File: src/rtl/keypad_pkg.sv
// Shared defaults and helpers for the keypad input conditioner.
package keypad_pkg;

  localparam int KP_N_COLS          = 4;
  localparam int KP_SYNC_STAGES     = 2;
  localparam int KP_DEBOUNCE_CYCLES = 50000;
  localparam int KP_TICK_DIV        = 25000;

  // Bits needed for a counter that runs 0..n-1, never narrower than one bit.
  function automatic int cnt_width(input int n);
    return (n < 2) ? 1 : $clog2(n);
  endfunction

endpackage

File: src/rtl/debounce_chan.sv
// One debounced keypad column: accepts a change after DEBOUNCE_CYCLES consecutive
// disagreeing cycles. Edge pulses exist only when KEYPAD_EDGE_PULSE_EN is defined.
module debounce_chan
  import keypad_pkg::*;
#(
  parameter int DEBOUNCE_CYCLES = KP_DEBOUNCE_CYCLES
) (
  input  logic clk,
  input  logic reset,
  input  logic din,
  output logic stable
`ifdef KEYPAD_EDGE_PULSE_EN
  ,
  output logic press,
  output logic release_pulse
`endif
);

  localparam int            CW      = cnt_width(DEBOUNCE_CYCLES);
  localparam logic [CW-1:0] CNT_MAX = CW'(DEBOUNCE_CYCLES - 1);

  logic [CW-1:0] cnt;
  logic          differ;
  logic          expire;

  assign differ = din ^ stable;
  assign expire = differ && (cnt == CNT_MAX);

  // Any agreeing cycle restarts the count, so short glitches never accumulate.
  always_ff @(posedge clk) begin
    if (!reset) begin
      cnt    <= '0;
      stable <= 1'b0;
    end else if (!differ) begin
      cnt <= '0;
    end else if (cnt == CNT_MAX) begin
      stable <= ~stable;
      cnt    <= '0;
    end else begin
      cnt <= cnt + CW'(1);
    end
  end

`ifdef KEYPAD_EDGE_PULSE_EN
  always_ff @(posedge clk) begin
    if (!reset) begin
      press         <= 1'b0;
      release_pulse <= 1'b0;
    end else begin
      press         <= expire & din;
      release_pulse <= expire & ~din;
    end
  end
`endif

endmodule

File: src/rtl/keypad_input_conditioner.sv
// Keypad column conditioner: synchronize, debounce, edge pulses and row-scan tick.
// Macro KEYPAD_EDGE_PULSE_EN enables the press/release_pulse registers.
module keypad_input_conditioner
  import keypad_pkg::*;
#(
  parameter int N_COLS          = KP_N_COLS,
  parameter int SYNC_STAGES     = KP_SYNC_STAGES,
  parameter int DEBOUNCE_CYCLES = KP_DEBOUNCE_CYCLES,
  parameter int TICK_DIV        = KP_TICK_DIV
) (
  input  logic              clk,
  input  logic              reset,
  input  logic [N_COLS-1:0] col,
  output logic [N_COLS-1:0] col_sync,
  output logic [N_COLS-1:0] col_stable,
  output logic [N_COLS-1:0] press,
  // release is a reserved word, hence the longer name
  output logic [N_COLS-1:0] release_pulse,
  output logic              any_pressed,
  output logic              scan_tick
);

  localparam int            TW       = cnt_width(TICK_DIV);
  localparam logic [TW-1:0] TICK_MAX = TW'(TICK_DIV - 1);

  logic [N_COLS-1:0] sync_q [SYNC_STAGES];
  logic [TW-1:0]     presc;

  // Columns are active-low on the pins; invert before the first flop.
  always_ff @(posedge clk) begin
    if (!reset) begin
      for (int s = 0; s < SYNC_STAGES; s++) sync_q[s] <= '0;
    end else begin
      sync_q[0] <= ~col;
      for (int s = 1; s < SYNC_STAGES; s++) sync_q[s] <= sync_q[s-1];
    end
  end

  assign col_sync = sync_q[SYNC_STAGES-1];

  for (genvar g = 0; g < N_COLS; g++) begin : g_chan
    debounce_chan #(
      .DEBOUNCE_CYCLES(DEBOUNCE_CYCLES)
    ) u_chan (
      .clk          (clk),
      .reset        (reset),
      .din          (col_sync[g]),
      .stable       (col_stable[g])
`ifdef KEYPAD_EDGE_PULSE_EN
      ,
      .press        (press[g]),
      .release_pulse(release_pulse[g])
`endif
    );
  end

`ifndef KEYPAD_EDGE_PULSE_EN
  assign press         = '0;
  assign release_pulse = '0;
`endif

  always_ff @(posedge clk) begin
    if (!reset || presc == TICK_MAX) presc <= '0;
    else                             presc <= presc + TW'(1);
  end

  assign scan_tick   = (presc == TICK_MAX);
  assign any_pressed = |col_stable;

endmodule

File: config.mk
export PLATFORM = asap7
export DESIGN_NAME = keypad_input_conditioner
export DESIGN_NICKNAME = d
export VERILOG_FILES = /design/src/rtl/keypad_pkg.sv /design/src/rtl/debounce_chan.sv /design/src/rtl/keypad_input_conditioner.sv
export SDC_FILE = /design/constraint.sdc
export NUM_CORES = 1
export LEC_CHECK = 0
export ABC_AREA = 1
export BUFFER_PORTS_ARGS = -buffer_cell BUFx4_ASAP7_75t_R
export CAP_MARGIN = 10
export CORE_MARGIN = 3
export CORE_UTILIZATION = 45
export CORNER = BC
export CTS_BUF_LIST = BUFx16f_ASAP7_75t_R
export DETAILED_ROUTE_END_ITERATION = 10
export GPL_ROUTABILITY_DRIVEN = 0
export MAX_ROUTING_LAYER = M5
export PLACE_DENSITY_LB_ADDON = 0.2
export SYNTH_ARGS = -nofsm -noshare
export SYNTH_HDL_FRONTEND = slang
export SYNTH_SLANG_ARGS = --single-unit
File: constraint.sdc
# times in ps, capacitances in fF
create_clock -name clk -period 210 [get_ports clk]
set_clock_uncertainty 5 [all_clocks]
set_input_delay 42 -clock clk [delete_from_list [all_inputs] [get_ports clk]]
set_output_delay 42 -clock clk [all_outputs]
set_load 2 [all_outputs]
==> qor.txt, run 1 <==
Via count: 4,126
Net Sw Frac: 21.7%
Setup TNS: 0 ps
Setup crit start: presc[8]$_SDFF_PP0_
Clock sinks: 91
I/O pin cnt: 24
Post-synth top area share: 35.7%
Max_slew headroom: 78.7%
Final-stage net count: 612
NetSw: 0.000299 W
CTS Buf Count: 9
Final setup fails: 0
TritonCTS clock tree: done
Number of port buffers: 15
Hold wc startpoint: col[3]
1st-iter DRT viols: 56
Clk pwr share: 48.7%
Max-cap violation count: 0
Area Overhead vs Synth: 9.54%
Count leader, synth: NOR2x1
H-tree Lvls: 3
Share of layout cells above drive strength 1: 21.9%
Pre-Repair DR Iteration Count: 2
Post-synthesis adder-cell area fraction: 0%
Clock root buffer: BUFx16f
Sequential Power Share: 48.4%
DIE HEIGHT: 18.8 microns
RSZ-0062 raised after global routing: yes
Part of the power in combinational logic: 2.9%
Hold Path Class: input port to flip-flop
Mapped cell area: 74.2 sq um
Fmax: 4820 MHz
Async SR Flop Fraction: 0%
Pwr dens: 17,000 mW/mm^2
Warnings from Yosys: 1
Die width: 18.8 microns
Combinational family with the most area after synthesis: simple AND/OR/NAND/NOR gates
Largest net degree at the start of global routing: 15
Run status: complete, no violations
DP HPWL: 841 microns
Clock Tree Buf Depth: 2
Syn Area/Cell: 0.127 sq um
# hold bufs at CTS: 0
Post-layout util: 51.2%
Pre-CTS WS: 13.2 ps
Remaining antenna violation count after routing: 0
DRC violations left: 0
Post-synth top flop: DFFHQNx1
Cell area after layout: 81.3 sq um
Tot GR Track Use: 4.99%
Core footprint: 159 sq um
Compound-Gate Fraction of Synth Area: 7.95%
Origin of the critical flop-to-flop path: g_chan[1].u_chan.cnt[0]$_SDFF_PP0_
Final wirelength: 1070 microns
XOR/XNOR Fraction of Synth Area: 8.21%
Wire length of the first global-routing pass: 1860 microns
Register area: 26.5 sq um
Pint: 0.00108 W
Die Area: 355 sq um
Final period util: 98.9%
Hold Fails Final Rpt: 0
Seq/Total Area, Yosys: 35.7%
Fin. max-slew vios: 0
DP Area: 77.9 sq um
Leak: 48.9 nW
Synth top area cells: DFFHQNx1, NOR2x1, NAND2x1, XOR2x2, NAND3x1
Area leader, netlist: DFFHQNx1
Vias per cell: 5.87
Worst setup path class: flip-flop to primary output
Fill cell count: 811
Post-synth top cells: NOR2x1, DFFHQNx1, NAND2x1, INVx1, AND2x2
CP max FO: 2
Clock Latency Late Sink: 38 ps
Setup ws final: 2.39 ps
Vias in the first global route: 4,126
Seq cells post-synth: 91
Element type at the critical path end: primary output
Initial cell density of the core: 46.7%
Slew @ Worst Pin: 68.0 ps
Worst-path clk slew: 9 ps
Routed length per placed instance: 1.52 microns
N_diodes: 0
Synth cell types: 27
Minimum clock period: 208 ps
Worst vdd ir: 0.00576 V
Worst endpoint required time: 163 ps
Startpoint class of the critical path: flip-flop
Grt ovf: 0
Multi-input logic area: 42.9 sq um
Arr. time, crit path: 161 ps
Simple-gate share of the synthesized area: 41.6%
Rows: 46
Mapped Cells: 586
==> repair_timing <==
| action | CTS | global route |
|---|---|---|
| gates resized for setup | 1 | 0 |
| setup endpoints to repair | 1 | 1 |
| setup buffers | 1 | 0 |
| pin swaps | 1 | 0 |
==> per-stage QoR <==
stage / instances / hold slack (ps) / power (W)
3_5_place_dp: 686 / 28.6 / 0.000724
2_1_floorplan: 593 / 27.8 / 0.000719
5_1_grt: 703 / 8.08 / 0.00141
6_report: 703 / 10.2 / 0.00138
4_1_cts: 703 / 6.25 / 0.00139
3_3_place_gp: 686 / 28.0 / 0.000723
==> final cells by class <==
class                   count  share of cell area [%]
tie cells                   8                   0.430
inverters                  63                    3.48
well taps                  92                    3.30
repair buffers             26                    3.30
clock buffers               9                    3.55
flip-flops and latches     91                    32.6
multi-input cells         407                    52.8
clock inverters             7                   0.556
==> power groups by stage <==
stage	clock (W)	combinational, W	sequential (W)
floorplan	0	0.0000345	0.000684
global placement	0	0.0000388	0.000685
detailed placement	0	0.0000391	0.000685
CTS	0.000682	0.0000398	0.000668
global route	0.000699	0.0000421	0.000667
finish	0.000672	0.0000395	0.000668
==> worst max-delay path, stage by stage (launching register included) <==
cell and delay [ps]:
DFFHQNx1 38, INVx1 11, NAND2x1 14, NOR3x1 13
NAND3x1 18, NOR2x1 12, BUFx4f 15
==> cell usage in the layout (no fill, tap or decap), drive strengths merged <==
cell      n
OAI21    15
OA211     1
NOR2    139
TIELO     8
DFFHQN   91
OR3       2
AND2     29
BUF      35
NOR3     14
OR4       5
NAND3    22
INV      70
AO21      9
OR2       3
AND3     12
AND4      5
NAND2    84
OA21      9
XOR2     25
XNOR2    13
AOI21    20
==> per-layer routing <==
metal  wire, microns  global-route usage (%)
M2               480                    8.49
M3               506                    7.48
M5                18                   0.873
M4                65                    1.76
M6                 0                       -
M7                 0                       -
==> flip-flops by register name, indices dropped and copies added (netlist names) <==
signal	flops
g_chan.u_chan.cnt	64
g_chan.u_chan.stable	4
presc	15
sync_q	8
==> cells by family (layout without fill, tap and decap cells) <==
kind of cell,after synthesis,in the layout
simple gates,315,315
xor+xnor,38,38
compound gates,54,54
buf+inv,87,105
flops,91,91
other cells,1,8
==> final timing paths <==
check | end | slack, ps | depth (start not counted)
worst max-delay path | scan_tick | 2 | 6
worst min register to register | sync_q[0][5]$_SDFF_PN0_ | 27 | 1
worst min-delay path | sync_q[0][3]$_SDFF_PN0_ | 10 | 2
worst max register to register | g_chan[1].u_chan.cnt[11]$_SDFF_PP0_ | 16 | 6
Note: power is estimated with default switching activity, not from simulation.
==> inputs of run 2 (changes only) <==
Clock period 210 ps to 175 ps, I/O delays scaled along.
==> qor.txt, run 2 (same netlist as run 1, synthesis figures left out) <==
Run status: complete, but fails checks
Failing checks: negative setup slack
Post-layout util: 54.9% (+3.7 points)
Number of port buffers: 15 (unchanged)
Clock root buffer: BUFx16f
Fill cell count: 791 (-2.5%)
CP max-delay cell: DFFHQNx1
DP HPWL: 899 microns (+6.9%)
Cell area after layout: 87.3 sq um (+7.3%)
Multi-input logic area: 43.4 sq um (+1.3%)
DIE HEIGHT: 18.8 microns (unchanged)
Commonest cells after routing, fill and taps aside: NOR2x1, DFFHQNx1, NAND2x1
Slowest stage delay, CP: 39 ps (about the same)
Element type at the critical path end: primary output
Vias per cell: 5.80 (-1.1%)
Wire length of the first global-routing pass: 1940 microns (+4.7%)
Clock Tree Buf Depth: 2 (unchanged)
Share of layout cells above drive strength 1: 30.7% (+8.7 points)
Die width: 18.8 microns (unchanged)
Reg2reg path depth: 8 (+2)
Via count: 4,434 (+7.5%)
Worst reg2reg endpoint: presc[7]$_SDFF_PP0_
Dpl cells: 729 (+6.3%)
I/O pin cnt: 24 (unchanged)
Hold wc startpoint: col[2]
Tot GR Track Use: 5.25% (+0.25 points)
Final cell count without fillers: 764 (+8.7%)
Minimum clock period: 202 ps
Hold path endpoint: sync_q[0][2]$_SDFF_PN0_
H-tree Lvls: 3 (unchanged)
Largest net degree at the start of global routing: 15 (unchanged)
Final-stage net count: 673 (+10%)
Tot Pwr: 0.00167 W (+21%)
Hold path cells: 3 (+1)
Grt ovf: 0 (unchanged)
Worst endpoint required time: 135 ps (-28 ps)
Max_slew headroom: 82.3% (+3.6 points)
Fmax: 4960 MHz
Hold Fails Final Rpt: 0 (unchanged)
Routed M4 length: 53 microns (-18%)
CP cell instances: INVx1, NAND2x1, NOR3x1, NAND3x1, NOR2x1, BUFx4f
Worst vdd ir: 0.00698 V (+21%)
Rows: 46 (unchanged)
Origin of the critical flop-to-flop path: presc[8]$_SDFF_PP0_
Setup TNS: -26.6 ps (-26.6 ps)
Remaining antenna violation count after routing: 0 (unchanged)
Routed length per placed instance: 1.49 microns (-2.2%)
Slew @ Worst Pin: 56.5 ps (-11.5 ps)
Pre-Repair DR Iteration Count: 4 (+2)
Worst setup path class: flip-flop to primary output
Core footprint: 159 sq um (unchanged)
Area Overhead vs Synth: 17.5%
CTS Buf Count: 9 (unchanged)
Arr. time, crit path: 162 ps (about the same)
Pwr dens: 19,100 mW/mm^2 (+13%)
Final wirelength: 1140 microns (+6.3%)
Biggest regs: g_chan.u_chan.cnt x64, presc x15, sync_q x8
DP Area: 82.2 sq um (+5.5%)
Final period util: 115%
Vias in the first global route: 4,397 (+6.6%)
Fin. max-slew vios: 0 (unchanged)
Largest register FFs: 64 (unchanged)
Max-cap violation count: 0 (unchanged)
Reg with most FFs: g_chan.u_chan.cnt
M3 wire len: 572 microns (+13%)
Clock sinks: 91 (unchanged)
RSZ-0062 raised after global routing: yes
Leading cell type in the layout, fill and taps excluded: NOR2x1
Worst-path clk slew: 10 ps (about the same)
M2 WL: 493 microns (+2.7%)
CP max FO: 2 (unchanged)
Hold Path Class: input port to flip-flop
Clock Latency Late Sink: 41 ps (+3 ps)
Register area: 26.6 sq um (+0.16%)
Initial cell density of the core: 46.7% (unchanged)
1st-iter DRT viols: 41 (-27%)
R2R setup slack: 6 ps (-11 ps)
TritonCTS clock tree: done
DRC violations left: 0 (unchanged)
Leak: 57.4 nW (+17%)
Die Area: 355 sq um (unchanged)
Setup ws final: -26.6 ps (-29.0 ps)
N_diodes: 0 (unchanged)
Final setup fails: 1 (+1)
Startpoint class of the critical path: flip-flop
-- run 2: cell count changes in the layout (fill, tap and decap cells not counted), sizes merged --
cell,delta
BUF,+61
-- run 2: how the worst max path moves through the flow --
stage                                       start                             endpoint  slack [ps]  depth (start not counted)
5_1_grt                       presc[8]$_SDFF_PP0_                            scan_tick         -33                          6
4_1_cts                       presc[8]$_SDFF_PP0_                            scan_tick         -31                          6
3_5_place_dp   g_chan[2].u_chan.cnt[2]$_SDFF_PP0_  g_chan[2].u_chan.cnt[15]$_SDFF_PP0_           3                          6
6_report                      presc[8]$_SDFF_PP0_                            scan_tick         -27                          6
2_1_floorplan  g_chan[3].u_chan.cnt[0]$_SDFF_PP0_  g_chan[3].u_chan.cnt[13]$_SDFF_PP0_         -10                          7
3_3_place_gp   g_chan[2].u_chan.cnt[2]$_SDFF_PP0_  g_chan[2].u_chan.cnt[15]$_SDFF_PP0_           7                          6
-- run 2: layout make-up --
cell class / count / share of cell area [%]
clock inverters: 7 / 0.535
inverters: 63 / 3.29
well taps: 92 / 3.07
repair buffers: 87 / 9.14
multi-input cells: 407 / 49.8
flip-flops and latches: 91 / 30.5
clock buffers: 9 / 3.31
tie cells: 8 / 0.401
-- run 2: per-stage QoR --
| stage | setup WS, ps | hold slack (ps) |
|---|---|---|
| global placement | 6.54 | 27.8 |
| finish | -26.6 | 11.4 |
| CTS | -31.4 | 1.02 |
| floorplan | -10.4 | 26.4 |
| global route | -33.4 | 10.8 |
| detailed placement | 3.46 | 28.0 |
-- run 2: timing repair --
item | in CTS | in global routing
setup endpoints to repair | 2 | 20
gates resized for setup | 4 | 4
cloned | 0 | 1
endpoints found under the hold margin | 3 | 1
pin swaps | 2 | 5
setup buffers | 8 | 7
hold buffers | 3 | 1
-- run 2: critical path, delay by kind of cell, from the launching register on --
kind | cells | cell delay (ps)
flops | 1 | 39
simple gates | 4 | 54
buf+inv | 2 | 26
-- run 2: routing by layer --
layer	vias to the layer above	track usage, %	part of all wire (%)
M2	2380	8.54	43
M6	0	-	0
M5	0	1.03	1.6
M3	82	8.25	50
M7	-	-	0
M4	20	1.66	4.7
M1	1952	-	-
-- run 2: where the power goes --
part            total, W  internal (W)  switching [W]
registers       0.000800      0.000795     0.00000452
logic          0.0000562     0.0000254      0.0000308
clock network   0.000812      0.000482       0.000329
